## config.mk

```make
export PLATFORM = asap7
export DESIGN_NAME = vpu_mul_iter
export DESIGN_NICKNAME = d
export VERILOG_FILES = /design/src/rtl/vpu_mul_pkg.sv /design/src/rtl/vpu_mul_iter.sv
export SDC_FILE = /design/constraint.sdc
export NUM_CORES = 1
export LEC_CHECK = 0
export ABC_AREA = 1
export BUFFER_PORTS_ARGS = -buffer_cell BUFx3_ASAP7_75t_R
export CORE_MARGIN = 1.5
export CORE_UTILIZATION = 49
export CORNER = BC
export DETAILED_ROUTE_END_ITERATION = 8
export PLACE_DENSITY = 0.71
export SYNTH_ARGS = -nofsm -noshare
export SYNTH_HDL_FRONTEND = slang
export SYNTH_SLANG_ARGS = --single-unit
```

## constraint.sdc

```tcl
# times in ps, capacitances in fF
create_clock -name clk -period 490 [get_ports clk]
set_clock_uncertainty 5 [all_clocks]
set_input_delay 73.5 -clock clk [delete_from_list [all_inputs] [get_ports clk]]
set_output_delay 73.5 -clock clk [all_outputs]
set_load 1 [all_outputs]
```

## src/rtl/vpu_mul_pkg.sv

```systemverilog
// Shared types for the iterative VPU multiplier: operation encoding and FSM states.
package vpu_mul_pkg;

    typedef enum logic [1:0] {
        OP_MUL    = 2'b00,
        OP_MULH   = 2'b01,
        OP_MULHSU = 2'b10,
        OP_MULHU  = 2'b11
    } mul_op_e;

    typedef enum logic [1:0] {
        ST_IDLE = 2'b00,
        ST_BUSY = 2'b01,
        ST_DONE = 2'b10
    } mul_state_e;

    // MUL takes the signed view; its low half is identical for either interpretation.
    function automatic logic op_a_signed(input mul_op_e op);
        return op != OP_MULHU;
    endfunction

    function automatic logic op_b_signed(input mul_op_e op);
        return (op == OP_MUL) || (op == OP_MULH);
    endfunction

endpackage

```

## src/rtl/vpu_mul_iter.sv

```systemverilog
// Iterative sign-magnitude shift-add multiplier: one multiplier bit per cycle,
// product sign fixed up once at the end, selected half presented with valid/ready.
module vpu_mul_iter
    import vpu_mul_pkg::*;
#(
    parameter int unsigned WIDTH = 32
) (
    input  logic             clk,
    input  logic             rst_n,
    input  logic             in_valid,
    output logic             in_ready,
    input  logic [WIDTH-1:0] a,
    input  logic [WIDTH-1:0] b,
    input  logic [1:0]       op,
    output logic             out_valid,
    input  logic             out_ready,
    output logic [WIDTH-1:0] result,
    output logic             busy
);

    localparam int unsigned PW = 2 * WIDTH;
    localparam int unsigned CW = $clog2(WIDTH) + 1;

    mul_state_e       state_q, state_d;
    mul_op_e          op_q, op_d;
    logic             neg_q, neg_d;
    logic [WIDTH-1:0] mcand_q, mcand_d;
    logic [PW-1:0]    prod_q, prod_d;
    logic [CW-1:0]    cnt_q, cnt_d;
    logic             in_ready_q, out_valid_q, busy_q;
    logic [WIDTH-1:0] result_q, result_d;

    mul_op_e          op_in;
    logic             accept;
    logic             a_neg, b_neg;
    logic [WIDTH-1:0] a_mag, b_mag;
    logic [WIDTH-1:0] addend;
    logic [WIDTH:0]   sum;
    logic [PW-1:0]    shifted;

    // State register
    always_ff @(posedge clk or negedge rst_n) begin
        if (!rst_n) begin
            state_q <= ST_IDLE;
        end else begin
            state_q <= state_d;
        end
    end

    // Next state, datapath and registered-output next values
    always_comb begin
        state_d  = state_q;
        op_d     = op_q;
        neg_d    = neg_q;
        mcand_d  = mcand_q;
        prod_d   = prod_q;
        cnt_d    = cnt_q;

        op_in    = mul_op_e'(op);
        accept   = in_valid && in_ready_q;
        a_neg    = op_a_signed(op_in) && a[WIDTH-1];
        b_neg    = op_b_signed(op_in) && b[WIDTH-1];
        a_mag    = a_neg ? WIDTH'(~a + WIDTH'(1)) : a;
        b_mag    = b_neg ? WIDTH'(~b + WIDTH'(1)) : b;

        // Upper half accumulates, lower half holds the remaining multiplier bits.
        addend   = prod_q[0] ? mcand_q : '0;
        sum      = {1'b0, prod_q[PW-1:WIDTH]} + {1'b0, addend};
        shifted  = {sum, prod_q[WIDTH-1:1]};

        case (state_q)
            ST_IDLE: begin
                if (accept) begin
                    op_d    = op_in;
                    neg_d   = a_neg ^ b_neg;
                    mcand_d = a_mag;
                    cnt_d   = '0;
                    if ((a == '0) || (b == '0)) begin
                        prod_d  = '0;
                        state_d = ST_DONE;
                    end else begin
                        prod_d  = {WIDTH'(0), b_mag};
                        state_d = ST_BUSY;
                    end
                end
            end
            ST_BUSY: begin
                cnt_d = CW'(cnt_q + CW'(1));
                if (cnt_q == CW'(WIDTH - 1)) begin
                    prod_d  = neg_q ? PW'(~shifted + PW'(1)) : shifted;
                    state_d = ST_DONE;
                end else begin
                    prod_d  = shifted;
                end
            end
            ST_DONE: begin
                if (out_ready) begin
                    state_d = ST_IDLE;
                end
            end
            default: begin
                state_d = ST_IDLE;
            end
        endcase

        result_d = '0;
        if (state_d == ST_DONE) begin
            result_d = (op_d == OP_MUL) ? prod_d[WIDTH-1:0] : prod_d[PW-1:WIDTH];
        end
    end

    // Datapath and output registers
    always_ff @(posedge clk or negedge rst_n) begin
        if (!rst_n) begin
            op_q        <= OP_MUL;
            neg_q       <= 1'b0;
            mcand_q     <= '0;
            prod_q      <= '0;
            cnt_q       <= '0;
            in_ready_q  <= 1'b0;
            out_valid_q <= 1'b0;
            busy_q      <= 1'b0;
            result_q    <= '0;
        end else begin
            op_q        <= op_d;
            neg_q       <= neg_d;
            mcand_q     <= mcand_d;
            prod_q      <= prod_d;
            cnt_q       <= cnt_d;
            in_ready_q  <= (state_d == ST_IDLE);
            out_valid_q <= (state_d == ST_DONE);
            busy_q      <= (state_d != ST_IDLE);
            result_q    <= result_d;
        end
    end

    assign in_ready  = in_ready_q;
    assign out_valid = out_valid_q;
    assign busy      = busy_q;
    assign result    = result_q;

endmodule

```

## Word-level counts from Yosys, hierarchy flattened

Index checks and enable logic that the tools add are counted.

| storage, ports and cells | value |
|---|---|
| input port bits | 70 |
| output and inout port bits | 35 |
| word-level logic and storage cells | 60 |
| register bits after elaboration | 142 |

| cells by class | value |
|---|---|
| equal/unequal tests | 7 |
| bitwise gates (word level) | 4 |
| reduce and logical (&&, ||, !) cells | 15 |
| mux-type cells | 19 |
| add/subtract/negate cells | 5 |

Operators by type and width:

| operator | number |
|---|---|
| $mux 32 | 6 |
| $mux 64 | 3 |
| $pmux 64 s2 | 1 |
| $add 32x1->32 const B | 2 |
| $add 64x1->64 const B | 1 |
| $logic_not 32->1 | 2 |
| $not 32->32 | 2 |
| $not 64->64 | 1 |
| $add 32x32->33 | 1 |
| $mux 2 | 6 |
| $pmux 6 s2 | 1 |
| $logic_not 2->1 | 4 |
| $add 6x1->6 const B | 1 |
| $eq 6x5->1 const B | 1 |
| $mux 6 | 1 |
| $pmux 2 s3 | 1 |
| $eq 2x1->1 const B | 2 |
| $eq 2x2->1 const B | 2 |
| $ne 2x2->1 const B | 2 |
| $reduce_and 2->1 | 2 |
| $reduce_bool 2->1 | 2 |
| $logic_and 1x1->1 | 3 |
| $logic_or 1x1->1 | 2 |
| $xor 1x1->1 | 1 |

## Longest topological paths before layout

Gate-level depths: netlist of run 1.

| depth | value |
|---|---|
| word-level depth | 9 |
| gate-level depth with buffers | 22 |
| gate-level depth less buffers | 20 |

## Least setup slack after synthesis of run 1

No wires, ideal clock.

| path | value |
|---|---|
| path type | reg2reg |
| start | register prod_q[0] |
| end | register result_q[23], in the netlist result[23] |
| clock period less this slack | 386.4 ps |
| cell stages (with the launch flop) | 22 |
| arrival time | 366.2 ps |
| required time | 469.8 ps |
| setup slack | 103.6 ps |
| path buffers | 2 |
| path through | DFFASRHQNx1 > BUFx12f > BUFx12f > NOR2x2 > INVx1 > FAx1 > INVx1 > XOR2x2 > AOI21x1 > NAND2x1 > NOR2x1 > NAND3x1 > NOR2x2 > NAND3x2 > NAND2x2 > NAND2x2 > INVx3 > NAND2x2 > INVx1 > NAND2x1 > AOI21x1 > AOI21x1 |

| between the ends | value |
|---|---|
| longest elaborated chain between the ends | 9 |

RTL lines:

| element | RTL line | source |
|---|---|---|
| start, declared | vpu_mul_iter.sv:28 | `logic [PW-1:0] prod_q, prod_d;` |
| start signal, assigned | vpu_mul_iter.sv:128 | `prod_q <= prod_d;` |
| $mux 32 * | vpu_mul_iter.sv:67 | `addend = prod_q[0] ? mcand_q : '0;` |
| $add 32x32->33 * | vpu_mul_iter.sv:68 | `sum = {1'b0, prod_q[PW-1:WIDTH]} + {1'b0, addend};` |
| $not 64->64 | vpu_mul_iter.sv:90 | `prod_d = neg_q ? PW'(~shifted + PW'(1)) : shifted;` |
| $add 64x1->64 | vpu_mul_iter.sv:90 |  |
| $mux 64 | vpu_mul_iter.sv:90 |  |
| $mux 64 * | vpu_mul_iter.sv:89 | `if (cnt_q == CW'(WIDTH - 1)) begin` |
| $pmux 64 s2 * | vpu_mul_iter.sv:71 | `case (state_q)` |
| $mux 32 * | vpu_mul_iter.sv:108 | `result_d = (op_d == OP_MUL) ? prod_d[WIDTH-1:0] : prod_d[PW-1:WIDTH];` |
| $mux 32 * | vpu_mul_iter.sv:107 | `if (state_d == ST_DONE) begin` |
| net result_d[23] | vpu_mul_iter.sv:31 | `logic [WIDTH-1:0] result_q, result_d;` |
| end signal, assigned | vpu_mul_iter.sv:133 | `result_q <= result_d;` |
| end, declared | vpu_mul_iter.sv:31 |  |

Mark *: on every way through the listed nets, which the timed path passes. The rest lies on a longest branch.
A chain may end at the register's enable or synchronous reset.

## Final worst setup path of run 1

| path | value |
|---|---|
| start | register prod_q[0] |
| end | register result_q[28], in the netlist result[28] |

Same word-level chain as after synthesis.

==> results of run 1 <==
-- worst max-delay path, cell delays in order, from the launching register on --
cell         delay [ps]
DFFASRHQNx1          42
BUFx6f               26
NOR2x1               38
XOR2x2               37
NOR2x1               18
AOI21x1              25
INVx2                16
OAI21x1              20
NAND2x1              10
XOR2x2               29
NAND2x2              12
OAI21x1              17
NAND3x2              28
NOR2x2               18
NAND3x1              16
INVx1                 9
NAND2x1              10
AOI21x1              13
AOI21x1              12
-- cell type report --
| class | instances | area, sq um | share of cell area [%] |
|---|---|---|---|
| Multi-Input combinational cell | 1215 | 132 | 58.3 |
| Tie cell | 141 | 6.17 | 2.73 |
| Clock inverter | 14 | 2.30 | 1.02 |
| Timing Repair Buffer | 123 | 11.1 | 4.92 |
| Sequential cell | 141 | 53.5 | 23.7 |
| Inverter | 294 | 13.0 | 5.78 |
| Tap cell | 150 | 4.37 | 1.94 |
| Clock buffer | 18 | 3.60 | 1.60 |
-- cells in the final DEF, fill, tap and decap left out, drive strengths merged --
cell type,Yosys,layout
AO22,6,6
AO221,10,10
OA21,43,43
AOI211,1,1
NAND2,204,204
AOI221,1,1
NAND3,24,24
DFFASRHQN,141,141
AO21,120,120
BUF,72,141
OR5,3,3
AND3,37,37
AND5,2,2
XNOR2,21,21
OR3,2,2
NOR2,273,273
OR4,24,24
TIEHI,1,141
AND2,37,37
AND4,11,11
OA211,1,1
XOR2,110,110
CKINVDC,0,4
AOI21,132,132
OAI21,98,98
NOR3,11,11
OAI22,11,11
OR2,7,7
INV,294,304
AO32,24,24
FA,2,2
-- metal layers --
metal  up-vias  share of wire [%]  track usage, %
M1        5780                  -               -
M2        8252                 37            23.5
M6           2                  0               0
M3         899                 51            21.4
M4         110                9.3            2.16
M7           -                  0               0
M5           2                2.5            2.12
-- flip-flops by register name (all words and copies together) (netlist names) --
register / flops
prod_q: 64
mcand_q: 32
result: 32
cnt_q: 6
op_q: 2
busy: 1
in_ready: 1
neg_q: 1
out_valid: 1
state_q: 1
-- worst paths after layout --
path                       startpoint          to  depth (start not counted)
hold reg to reg              cnt_q[5]    cnt_q[5]                          1
hold / removal                   a[0]  mcand_q[0]                          2
max in group asynchronous       rst_n  prod_q[60]                          2
min in group asynchronous       rst_n  mcand_q[0]                          1
setup / recovery            prod_q[0]  result[28]                         18
setup reg to reg            prod_q[0]  result[28]                         18
-- report_power, final --
group,internal [uW],switching (uW)
sequential,609,206
combinational,944,1450
clock,230,214
total,1780,1870
-- logic make-up after synthesis --
family                   after synthesis  synth area share [%]
other                                  1                0.0214
adder cells (fa/ha/maj)                2                 0.200
XOR/XNOR                             131                  10.3
flip-flops                           141                  26.2
AO/OA/AOI/OAI                        447                  24.0
buffers and inverters                366                  9.24
AND/OR/NAND/NOR                      635                  30.1
-- metrics by stage --
stage          hold slack (ps)  utilization, %  total power [uW]  instances  worst slack, ps
2_1_floorplan             31.1               -              2980       1863              104
3_3_place_gp              32.9            53.3              3180       2064             62.7
3_5_place_dp              32.7            53.3              3200       2064             55.7
4_1_cts                   15.6            54.7              3650       2096             53.3
5_1_grt                   16.4            54.7              3780       2096             31.5
6_report                  19.6            54.7              3650       2096             41.1
==> results.toml, run 1 <==
[placement]
place_area_sq_um = 220
place_congestion = 0.596
place.detailed.hpwl_mm = 3.80
portBuffers = 104

[yosys]
synth_ff_type = "DFFASRHQNx1"
async_flop_share_pct = 100
synthCells = 1723
yosysMostFrequentCell = "INVx1"
ys_top_cells_by_count = "INVx1, NOR2x1, NAND2x1"
ys_seq_area_share_pct = 26.2
ys_top_cells_by_area = "DFFASRHQNx1, NOR2x1, XOR2x2, NAND2x1, AOI21x1"
ys_warn_count = 1
synth_seq_cells = 141
synth_top_cell_by_area = "DFFASRHQNx1"
synth_top_area_share_pct = 26.2
netlist_area_sq_um = 204
synth_cell_types = 40
synth_area_per_cell_sq_um = 0.118

[floorplan]
coreArea_sq_um = 412
num_io_pins = 105
placement_rows = 75
initial_core_util_pct = 49.5
die_area_sq_um = 548
die_x_um = 23.4
fp.dieH_um = 23.4

[routing]
num_vias = 15000
wl_m4_um = 434
wl_mm = 4.67
drt-m2-wl_mm = 1.73
route.detailed.drc = 0
wl_m3_mm = 2.39
drt-initial-drc-count = 360
wl_per_cell_um = 2.23
via_per_inst = 7.18
drtAntennaViolNets = 0
drt-pass1-iter-count = 4

[clock_tree]
cts_hold_buf = 0
cts-root-buf = "BUFx4"
cts_made_buffers = 17
cts_tree = "done"
cts_max_level = 4
clockBufferDepth = 2
cts_sinks = 141
cts-resized-gates = 0
clk_latency_ps = 66
cts_setup_buffers = 0
clk_pin_slew_ps = 13

[sta]
max_freq_mhz = 2230
setup_tns_ps = 0
hold_viol_final = 0
maxSlewHeadroom_pct = 36.8
tightest_slew_ps = 202
drv_slew = 0
post-route-period-util_pct = 91.6
rsz0062_at_grt = "no"
setup_viol = 0
fin_crit_ps = 449

[critical_path]
cp_max_fo = 39
ff2ff_setup_slack_ps = 41
required_ps = 535
critPathLaunchType = "flip-flop"
criticalPathCategory = "reg2reg"
cp.arrival_ps = 494
worstSetupEndpointType = "flip-flop"

[power_and_ir_drop]
ir_drop_v = 0.00511
p_per_area_mw_per_mm2 = 16200
power.leakage_uw = 0.128

[global_routing]
grt_pass1_vias = 13500
grt_usage_pct = 10.1
grt_start_max_net_pins = 66
grt_pass1_wl_mm = 7.20
grt_overflow_total = 0

[run]
cap_viol_max_count = 0

[final_layout]
syn2layout_area_growth_pct = 10.6
diodes = 0
drive_above_1_share_pct = 21.9
nNetsFinal = 2005
fin_area_sq_um = 226
fillerInstances = 2272

[outcome]
outcome = "finished, final reports clean"

[worst_hold_path]
hp-class = "in2reg"
Power figures use the tool's default switching activity.
==> run 2, diff against run 1 <==
==> constraint.sdc (replaced) <==
# times in ps, capacitances in fF
create_clock -name clk -period 490 [get_ports clk]
set_clock_uncertainty 5 [all_clocks]
set_input_delay 49 -clock clk [delete_from_list [all_inputs] [get_ports clk]]
set_output_delay 49 -clock clk [all_outputs]
set_load 1 [all_outputs]
==> run 2 against run 1 <==
Clock power decreased by 3%; largest power group unchanged; combinational power about the same; critical endpoint is now result[31]; utilization about the same; maximum frequency decreased by 0.30%; design area about the same; critical path type unchanged; sequential power about the same; via count increased by 1.4%.
==> results.toml, run 2 (same netlist as run 1, synthesis figures left out) <==
[outcome]
outcome = "finished, final reports clean"

[final_layout]
final_cell_mix = "INVx1, NOR2x1, NAND2x1, DFFASRHQNx1, TIEHIx1"
largest_reg_flops = 64
regMostFlops = "prod_q"
nNetsFinal = 2007
drive_above_1_share_pct = 22.0
layout_commonest_cell = "INVx1"
syn2layout_area_growth_pct = 10.6
diodes = 0

[floorplan]
placement_rows = 75
initial_core_util_pct = 49.5
coreArea_sq_um = 412
die_x_um = 23.4
fp.dieH_um = 23.4
die_area_sq_um = 548
num_io_pins = 105

[sta]
tightest_slew_ps = 242
setup_slack_ps = 39.8
setup_tns_ps = 0
drv_slew = 0
post-route-period-util_pct = 91.9
maxSlewHeadroom_pct = 24.5
setup_viol = 0
hold_viol_final = 0
fin_crit_ps = 450
max_freq_mhz = 2220
rsz0062_at_grt = "no"

[critical_path]
critPathSlowestCell = "FAx1"
path_cells = "BUFx24 -> NOR2x2 -> XOR2x2 -> NOR2x2 -> NAND2x1 -> INVx1 -> AO21x1 -> INVx1 -> NAND2x1 -> AO21x1 -> FAx1 -> INVx1 -> NOR2x1 -> AOI21x1 -> AOI21x1 -> AOI21x1 -> AOI21x1 -> AOI21x1"
worstSetupEndpointType = "flip-flop"
cp_slowest_stage_delay_ps = 50
critPathLaunchType = "flip-flop"
criticalPathCategory = "reg2reg"
cp_max_fo = 39
required_ps = 535
crit_top_cell = "AOI21x1"
cp.arrival_ps = 495

[routing]
drt-m2-wl_mm = 1.72
wl_mm = 4.70
drt-initial-drc-count = 341
num_vias = 15300
wl_m3_mm = 2.41
wl_per_cell_um = 2.24
via_per_inst = 7.27
drtAntennaViolNets = 0
route.detailed.drc = 0
drt-pass1-iter-count = 4
wl_m4_um = 458

[run]
cap_viol_max_count = 0

[global_routing]
grt_start_max_net_pins = 82
grt_overflow_total = 0
grt_pass1_vias = 13600
grt_usage_pct = 10.2
grt_pass1_wl_mm = 7.21

[clock_tree]
cts_made_buffers = 17
cts_setup_buffers = 0
cts_max_level = 4
cts_tree = "done"
clk_pin_slew_ps = 14
clockBufferDepth = 2
cts_sinks = 141
clk_latency_ps = 66
cts-root-buf = "BUFx4"

[power_and_ir_drop]
power_switching_uw = 1860
power.leakage_uw = 0.129
p_per_area_mw_per_mm2 = 16100
clkPwrFrac_pct = 11.8
seqPwrFrac_pct = 22.4
p_int_uw = 1780
p_comb_share_pct = 65.8
ir_drop_v = 0.00660
finalPower_uw = 3640
switching_share_pct = 51.1

[placement]
place_congestion = 0.606
place.detailed.hpwl_mm = 3.81
pre_cts_ws_ps = 69.9
portBuffers = 104

[worst_hold_path]
hp-class = "in2async"
## run 2: cell types whose count changed in the layout (fill, tap and decap cells not counted), sizes merged
| cell | change |
|---|---|
| CKINVDC | -1 |
| BUF | +3 |
## run 2: routing by layer
layer	GRT usage (%)	up-vias	share of wire, %
M5	2.14	2	2.4
M3	21.4	901	51
M1	-	5785	-
M7	0	-	0
M2	23.4	8463	37
M6	0	2	0
M4	2.29	106	9.7
## run 2: area by class of cell
cell class | count | area [sq um]
Fill cell | 2230 | 187
Inverter | 294 | 13.0
Tap cell | 150 | 4.37
Timing Repair Buffer | 125 | 11.3
Clock buffer | 19 | 3.62
Tie cell | 141 | 6.17
Clock inverter | 13 | 1.90
Multi-Input combinational cell | 1215 | 132
Sequential cell | 141 | 53.5
## run 2: path summary, 6_finish.rpt
path	depth (start not counted)	to	start	slack (ps)
worst min-delay path	1	mcand_q[4]	rst_n	6
worst min register to register	1	cnt_q[5]	cnt_q[5]	34
worst max register to register	18	result[31]	prod_q[0]	40
max in group asynchronous	2	prod_q[23]	rst_n	337
min in group clk	4	prod_q[27]	b[27]	6
worst max-delay path	18	result[31]	prod_q[0]	40
## run 2: timing repair
action | in CTS | in global routing
hold endpoints to repair | 6 | 0
endpoints found under the setup margin | 0 | 0
gates resized for setup | 0 | 0
hold buffers | 5 | 0
## run 2: critical path, delay by kind of cell, from the launching register on
kind                       cells  cell delay [ps]
DFF                            1               48
adders and majority gates      1               50
and+or+nand+nor                5               79
xor gates and xnor gates       1               37
AOI/OAI and AO/OA              7               97
buffers and inverters          4               70
## run 2: per-stage QoR
step | hold WS [ps] | instance area [sq um] | utilization, % | instances
floorplan | 27.1 | 210 | - | 1863
detailed placement | 33.0 | 220 | 53.3 | 2061
CTS | 3.23 | 225 | 54.7 | 2098
global placement | 32.1 | 220 | 53.3 | 2061
global route | 3.08 | 225 | 54.7 | 2098
finish | 5.96 | 225 | 54.7 | 2098
## run 2: power by group through the flow
stage	sequential (uW)	combinational (uW)	clock, uW
2_1_floorplan	781	2200	0
3_5_place_dp	824	2380	0
3_3_place_gp	824	2360	0
4_1_cts	816	2380	433
6_report	815	2400	429
5_1_grt	827	2480	447
==> run 3, diff against run 2 <==
--- a/config.mk
+++ b/config.mk
@@ -11,7 +11,7 @@
 export CORE_UTILIZATION = 49
 export CORNER = BC
 export DETAILED_ROUTE_END_ITERATION = 8
-export PLACE_DENSITY = 0.71
+export PLACE_DENSITY = 0.73
 export SYNTH_ARGS = -nofsm -noshare
 export SYNTH_HDL_FRONTEND = slang
 export SYNTH_SLANG_ARGS = --single-unit
==> constraint.sdc (replaced) <==
# times in ps, capacitances in fF
create_clock -name clk -period 360 [get_ports clk]
set_clock_uncertainty 5 [all_clocks]
set_input_delay 36 -clock clk [delete_from_list [all_inputs] [get_ports clk]]
set_output_delay 36 -clock clk [all_outputs]
set_load 1 [all_outputs]
==> run 3 against run 2 <==
The flow now finishes with violations (negative setup slack); maximum frequency increased by 17%; first-iteration DRC count decreased by 19%; routed wire length increased by 7.3%; combinational power increased by 74%; critical path depth increased by 3; total power increased by 60%; worst setup slack got worse by 63 ps.
==> results.toml, run 3 (same netlist as run 1, synthesis figures left out) <==
[floorplan]
die_x_um = 23.4
placement_rows = 75
initial_core_util_pct = 49.5
num_io_pins = 105
die_area_sq_um = 548
fp.dieH_um = 23.4
coreArea_sq_um = 412

[outcome]
violations = "negative setup slack"
outcome = "finished with violations"

[routing]
drt-initial-drc-count = 276
wl_mm = 5.04
wl_m4_um = 480
drt-m2-wl_mm = 1.69
wl_per_cell_um = 2.11
route.detailed.drc = 0
via_per_inst = 6.79
drt-pass1-iter-count = 4
wl_m3_mm = 2.73
drtAntennaViolNets = 0
num_vias = 16200

[sta]
post-route-period-util_pct = 107
max_freq_mhz = 2610
drv_slew = 0
tightest_slew_ps = 200
hold_viol_final = 0
rsz0062_at_grt = "yes"
maxSlewHeadroom_pct = 37.6
setup_slack_ps = -23.5
fin_crit_ps = 383
setup_viol = 40

[clock_tree]
cts-root-buf = "BUFx4"
clk_latency_ps = 66
cts_made_buffers = 17
clk_pin_slew_ps = 14
cts_sinks = 141
cts_max_level = 4
clockBufferDepth = 2
cts_tree = "done"

[critical_path]
criticalPathCategory = "reg2reg"
critPathLaunchType = "flip-flop"
required_ps = 403
cp.arrival_ps = 426
cp_max_fo = 5
worstSetupEndpointType = "flip-flop"

[placement]
place_congestion = 0.591
place.detailed.hpwl_mm = 4.10
portBuffers = 104
placed_cells = 2253

[power_and_ir_drop]
power_switching_uw = 2780
clkPwrFrac_pct = 9.9
p_per_area_mw_per_mm2 = 23100
ir_drop_v = 0.00804
p_int_uw = 3050
power.leakage_uw = 0.158
finalPower_uw = 5830
seqPwrFrac_pct = 18.5
switching_share_pct = 47.7
p_comb_share_pct = 71.6

[final_layout]
final_cell_mix = "BUFx3, INVx1, NOR2x1, NAND2x1"
syn2layout_area_growth_pct = 24.0
fillerInstances = 2178
layout_commonest_cell = "BUFx3"
largest_reg_flops = 64
layout.cells.non_filler = 2392
regMostFlops = "prod_q"
diodes = 0
nNetsFinal = 2301
drive_above_1_share_pct = 33.6

[global_routing]
grt_start_max_net_pins = 65
grt_usage_pct = 10.9
grt_overflow_total = 0
grt_pass1_wl_mm = 7.77
grt_pass1_vias = 15200

[worst_hold_path]
hp-class = "in2reg"

[run]
cap_viol_max_count = 0
[run 3: cell types whose count changed in the layout (fill, tap and decap cells not counted), moves of 11 or more]
cell,before,now
BUFx3,117,340
BUFx2,6,53
BUFx6f,2,25
NAND2x1,193,181
NAND2x2,11,23
NOR2x1,245,234
NOR2x2,28,39
[run 3: final cells by class]
type	count	area (sq um)	area share, %
Multi-Input combinational cell	1215	133	52.8
Sequential cell	141	53.5	21.1
Timing Repair Buffer	419	37.5	14.8
Clock buffer	18	3.54	1.40
Tie cell	141	6.17	2.44
Clock inverter	14	1.30	0.513
Inverter	294	13.1	5.18
Tap cell	150	4.37	1.73
[run 3: path summary, 6_finish.rpt]
| path | startpoint | to | slack, ps | depth (start not counted) |
|---|---|---|---|---|
| max in group asynchronous | rst_n | prod_q[40] | 268 | 5 |
| setup reg to reg | prod_q[0] | result[23] | -23 | 21 |
| min in group asynchronous | rst_n | prod_q[49] | 13 | 5 |
| hold reg to reg | cnt_q[5] | cnt_q[5] | 33 | 1 |
| setup / recovery | prod_q[0] | result[23] | -23 | 21 |
| hold / removal | b[10] | prod_q[10] | 3 | 3 |
[run 3: stage by stage]
stage / setup TNS (ps) / instance area [sq um] / hold WS, ps / util (%) / setup WS, ps
finish: -646 / 253 / 2.96 / 61.3 / -23.5
CTS: -475 / 248 / 0.281 / 60.2 / -20.6
floorplan: -241 / 210 / 14.1 / - / -23.6
detailed placement: -282 / 237 / 32.3 / 57.5 / -15.7
global route: -1096 / 253 / 0.155 / 61.3 / -35.0
global placement: -168 / 237 / 32.0 / 57.5 / -13.4
[run 3: metal layers]
| layer | GRT usage (%) | vias to the layer above | part of all wire, % |
|---|---|---|---|
| M7 | 0 | - | 0 |
| M6 | 0 | 0 | 0 |
| M5 | 2.32 | 0 | 2.8 |
| M4 | 2.32 | 105 | 9.5 |
| M3 | 24.4 | 925 | 54 |
| M2 | 23.4 | 8837 | 33 |
| M1 | - | 6370 | - |
[run 3: repair_timing]
action / 4_1_cts / 5_1_grt
setup buffers: 23 / 32
cloned: 1 / 0
gates resized for setup: 16 / 20
endpoints found under the hold margin: 53 / 8
setup endpoints to repair: 36 / 47
hold buffers: 45 / 8
pin swaps: 33 / 97
[run 3: critical path, stage by stage, from the launching register on]
cell and delay [ps]:
DFFASRHQNx1 51, BUFx3 23, BUFx6f 17, NOR2x2 9, INVx2 8, FAx1 23, BUFx3 20, AOI21x1 13
BUFx3 17, XOR2x2 29, NOR2x2 11, NAND3x1 19, NOR2x2 16, NAND3x2 21, NAND2x2 10, NAND2x2 15
INVx3 8, NAND2x2 11, INVx2 6, NAND2x1 8, AOI21x1 10, AOI21x1 10
[run 3: power groups by stage]
| stage | combinational [uW] | sequential (uW) | clock, uW |
|---|---|---|---|
| floorplan | 2990 | 1060 | 0 |
| global placement | 3840 | 1080 | 0 |
| detailed placement | 3870 | 1080 | 0 |
| CTS | 4000 | 1080 | 581 |
| global route | 4330 | 1090 | 605 |
| finish | 4180 | 1080 | 577 |
